The PDK used here is ASAP7 with modified .lib files: the timing, capacitance and power values were changed, while the .lef, .gds and wire RC files are unchanged. All results below are for the modified .lib, and differ from what the original PDK gives.

<file path="src/rtl/demux32bit_1to2_buf_if.sv">
// Bus bundle for the buffered 1-to-2 steering unit: one valid/ready input
// channel with a destination select, and two valid/ready output channels.
interface demux32bit_1to2_buf_if;
  localparam int unsigned DW = 32;

  logic          in_valid;
  logic          in_ready;
  logic [DW-1:0] in_data;
  logic          select;
  logic          out0_valid;
  logic          out0_ready;
  logic [DW-1:0] out0_data;
  logic          out1_valid;
  logic          out1_ready;
  logic [DW-1:0] out1_data;

  modport master (
    output in_valid, in_data, select, out0_ready, out1_ready,
    input  in_ready, out0_valid, out0_data, out1_valid, out1_data
  );

  modport slave (
    input  in_valid, in_data, select, out0_ready, out1_ready,
    output in_ready, out0_valid, out0_data, out1_valid, out1_data
  );
endinterface

</file>
<file path="src/rtl/demux32bit_1to2_buf.sv">
// Buffered 1-to-2 demux: each accepted word goes to a 2-entry FIFO chosen by select.
// Optional macro DEMUX_STRICT_ORDER_EN keeps global program order across both outputs.
module demux32bit_1to2_buf (
  input logic                   clk,
  input logic                   reset,
  demux32bit_1to2_buf_if.slave  bus
);
  localparam int unsigned DW = 32;
  localparam int unsigned NF = 2;
  localparam int unsigned DEPTH = 2;

  // Per-FIFO occupancy doubles as the 0..2 entry count.
  typedef enum logic [1:0] {
    EMPTY = 2'd0,
    HALF  = 2'd1,
    FULL  = 2'd2
  } fifo_state_t;

  fifo_state_t   state_q [NF];
  fifo_state_t   state_d [NF];
  logic [NF-1:0] rd_q, rd_d;
  logic [NF-1:0] wr_q, wr_d;
  logic [DW-1:0] mem_q [NF][DEPTH];

  logic [NF-1:0] out_valid;
  logic [NF-1:0] out_ready;
  logic [NF-1:0] push;
  logic [NF-1:0] pop;
  logic          sel_ready_c;
  logic          order_ok_c;
  logic          in_ready_c;
  logic          accept_c;

  assign out_ready = {bus.out1_ready, bus.out0_ready};

  // Handshake decode and next-state for both FIFOs.
  always_comb begin
    out_valid   = '0;
    push        = '0;
    pop         = '0;
    rd_d        = rd_q;
    wr_d        = wr_q;
    sel_ready_c = 1'b0;
    order_ok_c  = 1'b1;
    in_ready_c  = 1'b0;
    accept_c    = 1'b0;
    for (int i = 0; i < NF; i++) begin
      state_d[i]   = state_q[i];
      out_valid[i] = (state_q[i] != EMPTY);
    end

    sel_ready_c = (state_q[bus.select] != FULL) || out_ready[bus.select];
`ifdef DEMUX_STRICT_ORDER_EN
    // The other side must be empty or draining its last word this cycle.
    order_ok_c = (state_q[~bus.select] == EMPTY) ||
                 ((state_q[~bus.select] == HALF) && out_ready[~bus.select]);
`else
    order_ok_c = 1'b1;
`endif
    in_ready_c = !reset && sel_ready_c && order_ok_c;
    accept_c   = bus.in_valid && in_ready_c;

    for (int i = 0; i < NF; i++) begin
      push[i] = accept_c && (bus.select == 1'(i));
      pop[i]  = out_valid[i] && out_ready[i] && !reset;
      if (push[i]) wr_d[i] = ~wr_q[i];
      if (pop[i])  rd_d[i] = ~rd_q[i];
      case ({push[i], pop[i]})
        2'b10:   state_d[i] = (state_q[i] == EMPTY) ? HALF : FULL;
        2'b01:   state_d[i] = (state_q[i] == FULL) ? HALF : EMPTY;
        default: state_d[i] = state_q[i];
      endcase
    end
  end

  always_ff @(posedge clk) begin
    if (reset) begin
      for (int i = 0; i < NF; i++) state_q[i] <= EMPTY;
      rd_q <= '0;
      wr_q <= '0;
    end else begin
      for (int i = 0; i < NF; i++) state_q[i] <= state_d[i];
      rd_q <= rd_d;
      wr_q <= wr_d;
    end
  end

  // Storage is datapath only; empty FIFOs are masked on the output side.
  always_ff @(posedge clk) begin
    for (int i = 0; i < NF; i++) begin
      if (push[i]) mem_q[i][wr_q[i]] <= bus.in_data;
    end
  end

  assign bus.in_ready   = in_ready_c;
  assign bus.out0_valid = out_valid[0];
  assign bus.out1_valid = out_valid[1];
  assign bus.out0_data  = out_valid[0] ? mem_q[0][rd_q[0]] : '0;
  assign bus.out1_data  = out_valid[1] ? mem_q[1][rd_q[1]] : '0;
endmodule

</file>
<file path="src/flat_wrapper.sv">
// flat-port wrapper written by rule: the top's interface ports become plain ports
module demux32bit_1to2_buf_flat 
  (clk, reset, bus_in_valid, bus_in_data, bus_select, bus_out0_ready, bus_out1_ready, bus_in_ready, bus_out0_valid, bus_out0_data, bus_out1_valid, bus_out1_data);
  demux32bit_1to2_buf_if bus_i ();
  input logic clk;
  input logic reset;
  input wire logic [$bits(bus_i.in_valid)-1:0] bus_in_valid;
  input wire logic [$bits(bus_i.in_data)-1:0] bus_in_data;
  input wire logic [$bits(bus_i.select)-1:0] bus_select;
  input wire logic [$bits(bus_i.out0_ready)-1:0] bus_out0_ready;
  input wire logic [$bits(bus_i.out1_ready)-1:0] bus_out1_ready;
  output wire logic [$bits(bus_i.in_ready)-1:0] bus_in_ready;
  output wire logic [$bits(bus_i.out0_valid)-1:0] bus_out0_valid;
  output wire logic [$bits(bus_i.out0_data)-1:0] bus_out0_data;
  output wire logic [$bits(bus_i.out1_valid)-1:0] bus_out1_valid;
  output wire logic [$bits(bus_i.out1_data)-1:0] bus_out1_data;
  assign bus_i.in_valid = bus_in_valid;
  assign bus_i.in_data = bus_in_data;
  assign bus_i.select = bus_select;
  assign bus_i.out0_ready = bus_out0_ready;
  assign bus_i.out1_ready = bus_out1_ready;
  assign bus_in_ready = bus_i.in_ready;
  assign bus_out0_valid = bus_i.out0_valid;
  assign bus_out0_data = bus_i.out0_data;
  assign bus_out1_valid = bus_i.out1_valid;
  assign bus_out1_data = bus_i.out1_data;
  demux32bit_1to2_buf u_core (.clk(clk), .reset(reset), .bus(bus_i));
endmodule
</file>
<file path="config.mk">
export PLATFORM = asap7
export DESIGN_NAME = demux32bit_1to2_buf_flat
export DESIGN_NICKNAME = d
export VERILOG_FILES = /design/src/rtl/demux32bit_1to2_buf_if.sv /design/src/rtl/demux32bit_1to2_buf.sv /design/src/flat_wrapper.sv
export SDC_FILE = /design/constraint.sdc
export NUM_CORES = 1
export LEC_CHECK = 0
export ABC_CLOCK_PERIOD_IN_PS = 680
export BUFFER_PORTS_ARGS = -buffer_cell BUFx4_ASAP7_75t_R
export CELL_PAD_IN_SITES_DETAIL_PLACEMENT = 1
export CELL_PAD_IN_SITES_GLOBAL_PLACEMENT = 1
export CORE_ASPECT_RATIO = 1.4
export CORE_MARGIN = 1.2
export CORE_UTILIZATION = 49
export CORNER = WC
export DETAILED_ROUTE_END_ITERATION = 8
export GPL_TIMING_DRIVEN = 1
export HOLD_SLACK_MARGIN = 2.0
export PLACE_DENSITY_LB_ADDON = 0.1
export SLEW_MARGIN = 10
export SYNTH_ARGS = -nofsm -noshare
export SYNTH_HDL_FRONTEND = slang
export SYNTH_SLANG_ARGS = --single-unit
export WC_NLDM_LIB_FILES = /design/modified/asap7sc7p5t_AO_RVT_SS_nldm_211120.lib /design/modified/asap7sc7p5t_INVBUF_RVT_SS_nldm_220122.lib /design/modified/asap7sc7p5t_OA_RVT_SS_nldm_211120.lib /design/modified/asap7sc7p5t_SIMPLE_RVT_SS_nldm_211120.lib /design/modified/asap7sc7p5t_SEQ_RVT_SS_nldm_220123.lib
</file>
<file path="constraint.sdc">
# times in ps, capacitances in fF
create_clock -name clk -period 680 [get_ports clk]
set_input_delay 68 -clock clk [delete_from_list [all_inputs] [get_ports clk]]
set_output_delay 68 -clock clk [all_outputs]
set_load 10 [all_outputs]
</file>
<file path="asap7_excerpts/config.mk">
# Excerpt of asap7/config.mk
# The design's config.mk overrides what is set with ?=.
export DONT_USE_CELLS          = *x1p*_ASAP7* *xp*_ASAP7*
export DONT_USE_CELLS          += SDF* ICG*
export IO_PLACER_H             ?= M4
export IO_PLACER_V             ?= M5
export MIN_ROUTING_LAYER       ?= M2
export MIN_CLK_ROUTING_LAYER   ?= M4
export MAX_ROUTING_LAYER       ?= M7
</file>
<file path="asap7_excerpts/tech.lef">
# Excerpt of asap7/lef/asap7_tech_1x_201209.lef
LAYER M1
  TYPE ROUTING ;
  DIRECTION VERTICAL ;
  PITCH 0.036 ;
  WIDTH 0.018 ;
END M1
LAYER M2
  TYPE ROUTING ;
  DIRECTION HORIZONTAL ;
  WIDTH 0.018 ;
  PITCH 0.045 0.036 ;
END M2
LAYER M3
  TYPE ROUTING ;
  DIRECTION VERTICAL ;
  PITCH 0.036 ;
  WIDTH 0.018 ;
END M3
LAYER M4
  TYPE ROUTING ;
  DIRECTION HORIZONTAL ;
  PITCH 0.048 ;
  WIDTH 0.024 ;
END M4
LAYER M5
  TYPE ROUTING ;
  DIRECTION VERTICAL ;
  PITCH 0.048 ;
  WIDTH 0.024 ;
END M5
LAYER M6
  TYPE ROUTING ;
  DIRECTION HORIZONTAL ;
  PITCH 0.064 ;
  WIDTH 0.032 ;
END M6
LAYER M7
  TYPE ROUTING ;
  DIRECTION VERTICAL ;
  PITCH 0.064 ;
  WIDTH 0.032 ;
  TYPE ROUTING ;
  DIRECTION VERTICAL ;
END M7
# Excerpt of asap7/lef/asap7sc7p5t_28_R_1x_220121a.lef
SITE asap7sc7p5t
  CLASS CORE ;
  SIZE 0.054 BY 0.270 ;
END asap7sc7p5t
</file>
<file path="asap7_excerpts/setRC.tcl">
# Excerpt of asap7/setRC.tcl
# Resistance in kohm and capacitance in fF, per um of wire. Final timing uses extracted values instead.
set_layer_rc -layer M2 -resistance 4.62311E-02 -capacitance 1.84542E-01
set_layer_rc -layer M3 -resistance 3.63251E-02 -capacitance 1.53955E-01
set_layer_rc -layer M4 -resistance 2.03083E-02 -capacitance 1.89434E-01
set_layer_rc -layer M5 -resistance 1.93005E-02 -capacitance 1.71593E-01
set_layer_rc -layer M6 -resistance 1.18619E-02 -capacitance 1.76146E-01
set_layer_rc -layer M7 -resistance 1.25311E-02 -capacitance 1.47030E-01
set_wire_rc -signal -resistance 3.23151E-02 -capacitance 1.73323E-01
set_wire_rc -clock -resistance 5.13971E-02 -capacitance 1.44549E-01
</file>
<file path="asap7_excerpts/modified/cells.lib">
/* modified .lib (not the original values) */
/* Excerpt of the modified library that the flow read. It holds, for a selection of cell families,
   the type with the most total area after synthesis. Some cells of the worst setup path after
   synthesis are included. Some of that path's arcs have their delay table, with only the index
   points near the path's slews and loads. The other tables are samples, cut to their first index
   points. Units and nominal conditions, the same in each file, are given once. Everything else is
   left out. */
/* /design/modified/asap7sc7p5t_AO_RVT_SS_nldm_211120.lib (modified) */
library (asap7sc7p5t_AO_RVT_SS_nldm_211120) {
  delay_model : table_lookup;
  capacitive_load_unit (1,ff);
  leakage_power_unit : "1pW";
  time_unit : "1ps";
  voltage_unit : "1V";
  input_threshold_pct_fall : 50;
  input_threshold_pct_rise : 50;
  nom_voltage : 0.63;
  output_threshold_pct_fall : 50;
  output_threshold_pct_rise : 50;
  slew_lower_threshold_pct_fall : 10;
  slew_lower_threshold_pct_rise : 10;
  slew_upper_threshold_pct_fall : 90;
  slew_upper_threshold_pct_rise : 90;
  lu_table_template (delay_template_7x7_x1) {
    variable_1 : input_net_transition;
    variable_2 : total_output_net_capacitance;
  }
  cell (AO21x1_ASAP7_75t_R) {
    area : 0.08748;
    leakage_power () {
      value : 1834.91;
    }
    pin (Y) {
      direction : output;
      function : "(A1 * A2) + (B)";
      timing () {
        related_pin : "A1";
        timing_sense : positive_unate;
        timing_type : combinational;
        cell_rise (delay_template_7x7_x1) {
          index_1 ("5, 10");
          index_2 ("0.72, 1.44");
          values ( \
            "14.2276, 17.2552", \
            "14.9557, 17.985" \
          );
        }
      }
    }
    pin (A1) {
      direction : input;
      capacitance : 0.421895;
    }
    pin (A2) {
      direction : input;
      capacitance : 0.433167;
    }
    pin (B) {
      direction : input;
      capacitance : 0.433896;
    }
  }
}
/* /design/modified/asap7sc7p5t_INVBUF_RVT_SS_nldm_220122.lib (modified) */
library (asap7sc7p5t_INVBUF_RVT_SS_nldm_211120) {
  lu_table_template (delay_template_7x7_x1) {
    variable_1 : input_net_transition;
    variable_2 : total_output_net_capacitance;
  }
  power_lut_template (power_template_7x7_x1) {
    variable_1 : input_transition_time;
    variable_2 : total_output_net_capacitance;
  }
  cell (BUFx2_ASAP7_75t_R) {
    area : 0.0729;
    leakage_power () {
      value : 1244.69;
    }
    pin (Y) {
      direction : output;
      function : "A";
      timing () {
        related_pin : "A";
        timing_sense : positive_unate;
        timing_type : combinational;
        cell_fall (delay_template_7x7_x1) {
          index_1 ("5, 10, 20, 40, 80");
          index_2 ("2.88, 5.76, 11.52, 23.04");
          values ( \
            "17.1388, 21.3256, 28.9903, 43.8818", \
            "18.0064, 22.1992, 29.8716, 44.7625", \
            "19.9317, 24.1188, 31.8049, 46.7111", \
            "23.6621, 27.8326, 35.4389, 50.3104", \
            "29.707, 34.038, 41.7658, 56.6183" \
          );
        }
      }
      internal_power () {
        related_pin : "A";
        rise_power (power_template_7x7_x1) {
          index_1 ("5, 10, 20");
          index_2 ("1.44, 2.88, 5.76");
          values ( \
            "0.153366, 0.160352, 0.165818", \
            "0.151246, 0.157997, 0.163522", \
            "0.146581, 0.152302, 0.158135" \
          );
        }
      }
    }
    pin (A) {
      direction : input;
      capacitance : 0.369745;
    }
  }
  cell (INVx1_ASAP7_75t_R) {
    area : 0.04374;
    leakage_power () {
      value : 473.796;
    }
    pin (Y) {
      direction : output;
      function : "!A";
      timing () {
        related_pin : "A";
        timing_sense : negative_unate;
        timing_type : combinational;
        cell_rise (delay_template_7x7_x1) {
          index_1 ("5, 10");
          index_2 ("0.72, 1.44");
          values ( \
            "6.06098, 8.92021", \
            "7.14036, 10.0193" \
          );
        }
      }
    }
    pin (A) {
      direction : input;
      capacitance : 0.561403;
    }
  }
}
/* /design/modified/asap7sc7p5t_OA_RVT_SS_nldm_211120.lib (modified) */
library (asap7sc7p5t_OA_RVT_SS_nldm_211120) {
  lu_table_template (delay_template_7x7_x1) {
    variable_1 : input_net_transition;
    variable_2 : total_output_net_capacitance;
  }
  power_lut_template (power_template_7x7_x1) {
    variable_1 : input_transition_time;
    variable_2 : total_output_net_capacitance;
  }
  cell (OA211x2_ASAP7_75t_R) {
    area : 0.11664;
    leakage_power () {
      value : 2244.72;
    }
    pin (Y) {
      direction : output;
      function : "(A1 * B * C) + (A2 * B * C)";
      internal_power () {
        related_pin : "C";
        when : "(!A1 * A2 * B)";
        rise_power (power_template_7x7_x1) {
          index_1 ("5, 10");
          index_2 ("1.44, 2.88");
          values ( \
            "0.14853, 0.152422", \
            "0.147832, 0.151735" \
          );
        }
      }
    }
    pin (A1) {
      direction : input;
      capacitance : 0.325813;
    }
    pin (A2) {
      direction : input;
      capacitance : 0.34661;
    }
    pin (B) {
      direction : input;
      capacitance : 0.262758;
    }
    pin (C) {
      direction : input;
      capacitance : 0.270112;
    }
  }
  cell (OA21x2_ASAP7_75t_R) {
    area : 0.10206;
    pin (Y) {
      direction : output;
      function : "(A1 * B) + (A2 * B)";
      timing () {
        related_pin : "A2";
        timing_sense : positive_unate;
        timing_type : combinational;
        cell_fall (delay_template_7x7_x1) {
          index_1 ("5, 10, 20");
          index_2 ("1.44, 2.88");
          values ( \
            "18.9042, 21.6541", \
            "19.506, 22.259", \
            "20.9285, 23.6841" \
          );
        }
      }
    }
    pin (A1) {
      direction : input;
      capacitance : 0.369364;
    }
    pin (A2) {
      direction : input;
      capacitance : 0.390905;
    }
    pin (B) {
      direction : input;
      capacitance : 0.382758;
    }
  }
}
/* /design/modified/asap7sc7p5t_SIMPLE_RVT_SS_nldm_211120.lib (modified) */
library (asap7sc7p5t_SIMPLE_RVT_SS_nldm_211120) {
  lu_table_template (delay_template_7x7_x1) {
    variable_1 : input_net_transition;
    variable_2 : total_output_net_capacitance;
  }
  cell (AND4x1_ASAP7_75t_R) {
    area : 0.10206;
    leakage_power () {
      value : 1023.72;
    }
    pin (Y) {
      direction : output;
      function : "(A * B * C * D)";
      timing () {
        related_pin : "A";
        timing_sense : positive_unate;
        timing_type : combinational;
        cell_rise (delay_template_7x7_x1) {
          index_1 ("5, 10, 20");
          index_2 ("0.72, 1.44, 2.88");
          values ( \
            "28.6034, 33.359, 41.429", \
            "29.3615, 34.1001, 42.11", \
            "31.0747, 35.8175, 43.8385" \
          );
        }
      }
    }
    pin (A) {
      direction : input;
      capacitance : 0.508816;
    }
    pin (B) {
      direction : input;
      capacitance : 0.470066;
    }
    pin (C) {
      direction : input;
      capacitance : 0.466724;
    }
    pin (D) {
      direction : input;
      capacitance : 0.484363;
    }
  }
  cell (NAND2x1_ASAP7_75t_R) {
    area : 0.08748;
    leakage_power () {
      value : 652.736;
    }
    pin (Y) {
      direction : output;
      function : "(!A) + (!B)";
      timing () {
        related_pin : "A";
        timing_sense : negative_unate;
        timing_type : combinational;
        cell_rise (delay_template_7x7_x1) {
          index_1 ("5, 10");
          index_2 ("0.72, 1.44");
          values ( \
            "11.6241, 15.3099", \
            "12.9009, 16.6184" \
          );
        }
      }
    }
    pin (A) {
      direction : input;
      capacitance : 0.767666;
    }
    pin (B) {
      direction : input;
      capacitance : 0.767289;
    }
  }
  cell (NOR2x1_ASAP7_75t_R) {
    area : 0.08748;
    leakage_power () {
      value : 1257.85;
    }
    pin (Y) {
      direction : output;
      function : "(!A * !B)";
      timing () {
        related_pin : "A";
        timing_sense : negative_unate;
        timing_type : combinational;
        cell_rise (delay_template_7x7_x1) {
          index_1 ("5, 10, 20");
          index_2 ("0.72, 1.44, 2.88");
          values ( \
            "9.62184, 12.8304, 19.1775", \
            "10.748, 13.9804, 20.3536", \
            "12.6975, 15.954, 22.366" \
          );
        }
      }
    }
    pin (A) {
      direction : input;
      capacitance : 0.78037;
    }
    pin (B) {
      direction : input;
      capacitance : 0.793193;
    }
  }
  cell (OR3x1_ASAP7_75t_R) {
    area : 0.08748;
    pin (Y) {
      direction : output;
      function : "(A) + (B) + (C)";
      timing () {
        related_pin : "C";
        timing_sense : positive_unate;
        timing_type : combinational;
        cell_fall (delay_template_7x7_x1) {
          index_1 ("10, 20, 40");
          index_2 ("1.44, 2.88, 5.76, 11.52");
          values ( \
            "45.8277, 54.1523, 68.4018, 94.7287", \
            "47.6659, 55.9721, 70.2144, 96.5577", \
            "51.0378, 59.3156, 73.593, 99.9102" \
          );
        }
      }
    }
    pin (A) {
      direction : input;
      capacitance : 0.488769;
    }
    pin (B) {
      direction : input;
      capacitance : 0.454704;
    }
    pin (C) {
      direction : input;
      capacitance : 0.455167;
    }
  }
  cell (OR4x1_ASAP7_75t_R) {
    area : 0.10206;
    leakage_power () {
      value : 619.77;
    }
    pin (Y) {
      direction : output;
      function : "(A) + (B) + (C) + (D)";
    }
    pin (A) {
      direction : input;
      capacitance : 0.493049;
    }
    pin (B) {
      direction : input;
      capacitance : 0.453793;
    }
    pin (C) {
      direction : input;
      capacitance : 0.450209;
    }
    pin (D) {
      direction : input;
      capacitance : 0.467202;
    }
  }
}
/* /design/modified/asap7sc7p5t_SEQ_RVT_SS_nldm_220123.lib (modified) */
library (asap7sc7p5t_SEQ_RVT_SS_nldm_220123) {
  lu_table_template (delay_template_7x7) {
    variable_1 : input_net_transition;
    variable_2 : total_output_net_capacitance;
  }
  power_lut_template (passive_power_template_7x1) {
    variable_1 : input_transition_time;
  }
  cell (DFFHQNx1_ASAP7_75t_R) {
    area : 0.2916;
    leakage_power () {
      value : 2109.32;
    }
    pin (QN) {
      direction : output;
      function : "IQN";
      timing () {
        related_pin : "CLK";
        timing_sense : non_unate;
        timing_type : rising_edge;
        cell_rise (delay_template_7x7) {
          index_1 ("5, 10, 20");
          index_2 ("0.72, 1.44, 2.88");
          values ( \
            "50.9812, 56.6357, 65.8946", \
            "52.3184, 57.969, 67.2323", \
            "55.0417, 60.6887, 69.9486" \
          );
        }
      }
    }
    pin (CLK) {
      direction : input;
      capacitance : 0.379642;
      internal_power () {
        when : "(!D * !QN)";
        fall_power (passive_power_template_7x1) {
          index_1 ("5, 10");
          values ( \
            "0.320424, 0.318931" \
          );
        }
      }
    }
    pin (D) {
      direction : input;
      capacitance : 0.446017;
    }
    ff (IQN,IQNN) {
      clocked_on : "CLK";
      next_state : "!D";
    }
  }
}
</file>
The following results are with the modified .lib, not the original.
**Use of the excerpt's cells after synthesis**

Cells by type:

| cell | number | total area (µm²) |
|---|---|---|
| DFFHQNx1 | 136 | 39.658 |
| BUFx2 | 237 | 17.277 |
| OA211x2 | 64 | 7.465 |
| OA21x2 | 68 | 6.940 |
| OR4x1 | 65 | 6.634 |
| AND4x1 | 64 | 6.532 |
| INVx1 | 137 | 5.992 |
| NAND2x1 | 68 | 5.949 |
| AO21x1 | 67 | 5.861 |
| OR3x1 | 6 | 0.525 |
| NOR2x1 | 3 | 0.262 |
| types not in the excerpt (12) | 58 | 7.625 |
| all cells | 973 | 110.721 |

**Slew, load and delay along the worst setup path after synthesis**

OpenSTA, ideal clock, no wires.

- Path kind: in2out
- Input arrival: 68.0 ps

Arc by arc:

| cell | pins | transitions | input transition (ps) | load (fF) | cell delay (ps) |
|---|---|---|---|---|---|
| BUFx2 | A -> Y | fall -> fall | 0.0 | 4.41 | 18.5 |
| OR3x1 | C -> Y | fall -> fall | 15.4 | 3.40 | 57.7 |
| BUFx2 | A -> Y | fall -> fall | 41.2 | 4.46 | 26.1 |
| OA21x2 | A2 -> Y | fall -> fall | 15.7 | 0.37 | 18.3 |
| BUFx2 | A -> Y | fall -> fall | 6.5 | 10.00 | 27.2 |

- Arrival time: 215.9 ps
- Required time: 612.0 ps
- Setup slack: 396.1 ps

The following results are with the modified .lib, not the original.
==> impl_metrics.ini <==
[die]
die_x_um = 15.1
fp-row-count = 65
num_io_pins = 105
start_util = 0.499
core_um2 = 222
fp.dieH_um = 20.2
die_area_um2 = 305

[grt]
overflow = 0
gr-usage-all-layers = 0.0967
grt_max_degree = 67
grt_pass1_vias = 7046
grt_pass1_wl_mm = 3.72

[power_and_ir_drop]
power.net_switching_w = 0.000150
finalPower_w = 0.000541
max-vdd-ir-drop_mv = 1.57
comb_power_share = 0.257
p_clk_frac = 0.357
powerDensity_mw_per_mm2 = 4920
p_leak_nw = 1090
internal_power_w = 0.000390
sw_frac_of_total = 0.277
pwr-share-seq = 0.386

[yosys]
synth_most_common_cell = BUFx2
ys.flop_type = DFFHQNx1
synth_top_area_frac = 0.358
syn-num-nets = 1011
synth_top_area_cell = DFFHQNx1
synthTopCellsByCount = BUFx2 (237), INVx1 (137), DFFHQNx1 (136), NAND2x1 (68), OA21x2 (68)
synthCells = 973
yosysWarnings = 1
synth_cell_types = 23
synth_area_um2 = 111
avgSynthCellArea_um2 = 0.114
synth-seq-cells = 136
synth_area_leaders = DFFHQNx1 (36%), BUFx2 (16%), OA211x2 (6.7%), OA21x2 (6.3%), OR4x1 (6.0%)
ys_async_sr_fraction = 0
ys_seq_area_frac = 0.358

[setup_path]
r2r_start = u_core.state_q[0][1]$_SDFFE_PP0P_
crit_path_start_kind = flop
worstSetupPathType = flop to output port
rrSetupSlack_ps = 295
end_kind = output port
r2r_end = u_core.mem_q[0][42]$_DFFE_PP_
crit_fanout = 36
arrival_ps = 320
required_ps = 612
rr_worst_depth = 4

[cts]
postCtsSetupBuffers = 0
cts.sinks = 136
cts_resized = 0
cts.clk_slew.worst_paths_ps = 11
ctsHoldBuffers = 0
cts_root_buffer = BUFx4
clk_latency_ps = 54
numCtsBuffers = 17
cts_tree = done
clock_path_buffers = 2
htreeDepth = 4

[job]
timing.max_cap.violations = 0

[sta]
setup_viol_count_final = 0
finClkSkew_ps = 4.11
hold_violations = 0
finalCritPeriodShare = 0.571
fin_crit_ps = 388
slew_headroom = 0.209
fmax_mhz = 2580
setup-tns-final_ps = 0
tightest_slew_ps = 253
rsz0062_at_grt = no
drv_slew = 0

[drt]
m3_length_mm = 1.25
m4_length_um = 169
wirelength_mm = 2.41
drtAntennaViolNets = 0
viasPerCell = 7.40
detail_route.iter0.violations = 152
first_pass_iters = 6
num_vias = 7230
drt-m2-wl_um = 924
post_drt_wl_per_cell_um = 2.47
drc_errors = 0

[final_layout]
utilization = 0.496
fin_cells = 977
drive_gt1_frac = 0.338
fin_nets = 872
areaGrowthSynthToFinish_pct = -0.606
n_antenna_cell = 0

[hold_path]
hold_end = u_core.state_q[1][1]$_SDFFE_PP0P_
worstHoldPathCells = 2
hold_path.class = input port to flop
min_from = reset

[placed_design]
place_congestion = 0.530
hpwl_mm = 1.54
numPortBuffers = 104
dp.cells = 943

[run_status]
status = completed
==> stage by stage <==
stage	instance area [µm²]	setup WS, ps	hold slack [ps]
3_5_place_dp	104	278	52.9
3_3_place_gp	104	284	51.2
5_1_grt	110	279	24.2
4_1_cts	109	287	26.2
6_report	110	292	27.4
2_1_floorplan	111	396	49.8
==> metal layers <==
metal,vias to the layer above,GRT usage,part of all wire
M6,0,0,0
M2,4027,0.202,0.38
M1,2799,-,-
M7,-,0,0
M3,340,0.212,0.52
M4,64,0.0275,0.070
M5,0,0.0246,0.027
==> power by group through the flow <==
stage / Clock (W) / Combinational [W] / Sequential (W)
6_report: 0.000193 / 0.000139 / 0.000209
5_1_grt: 0.000201 / 0.000146 / 0.000212
4_1_cts: 0.000195 / 0.000138 / 0.000210
3_5_place_dp: 0 / 0.000136 / 0.000212
3_3_place_gp: 0 / 0.000134 / 0.000211
2_1_floorplan: 0 / 0.000178 / 0.000207
==> critical path: stages (launching register included) <==
cell      delay [ps]
DFFHQNx1          76
NAND2x1          115
OA211x2           40
BUFx4             26
==> final cells by class <==
class	count	area [µm²]
Fill cell	1544	112
Multi-Input combinational cell	429	43.0
Sequential cell	136	39.7
Timing Repair Buffer	113	12.3
Inverter	137	5.99
Clock buffer	27	5.00
Tap cell	130	3.79
Clock inverter	5	0.321
==> state kept, by name, summed over array words and instances, names as in the netlist <==
| signal | count |
|---|---|
| u_core.mem_q | 128 |
| u_core.state_q | 4 |
| u_core.wr_q | 2 |
| u_core.rd_q | 2 |
==> worst max path at each step <==
stage                               endpoint                         startpoint  slack (ps)
3_5_place_dp   u_core.mem_q[0][36]$_DFFE_PP_                     bus_out0_ready         278
5_1_grt                    bus_out1_data[16]  u_core.state_q[1][0]$_SDFFE_PP0P_         279
3_3_place_gp   u_core.mem_q[0][36]$_DFFE_PP_                     bus_out0_ready         284
6_report                   bus_out1_data[21]  u_core.state_q[1][0]$_SDFFE_PP0P_         292
4_1_cts                    bus_out1_data[16]        u_core.rd_q[1]$_SDFFE_PP0P_         287
2_1_floorplan                   bus_in_ready                     bus_out0_ready         396
==> cell usage in the layout, fill, tap and decap left out <==
master,synthesis,layout
OR3x1,6,6
DFFHQNx1,136,132
OR4x1,65,65
AND2x2,1,1
BUFx10,0,16
NOR2x1,3,3
AND4x1,64,64
NAND3x1,1,1
AO221x1,1,1
INVx2,0,4
OA21x2,68,68
OA31x2,1,1
NAND2x1,68,68
AO21x1,67,67
BUFx16f,0,2
AO31x2,1,1
BUFx12f,0,3
OR2x2,1,1
OA211x2,64,64
DFFHQNx2,0,4
BUFx4,0,109
INVx1,137,137
OR5x1,1,1
AND3x1,8,8
BUFx6f,32,10
AOI21x1,8,8
OR3x2,1,1
INVx4,0,1
==> kinds of logic (layout without fill, tap and decap cells) <==
| group | Yosys count | count (layout) | share of synthesized area |
|---|---|---|---|
| buffers and inverters | 408 | 282 | 0.254 |
| and+or+nand+nor | 219 | 219 | 0.191 |
| DFF | 136 | 136 | 0.358 |
| AOI/OAI and AO/OA | 210 | 210 | 0.197 |
No activity file was read; power rests on OpenSTA's default activity.
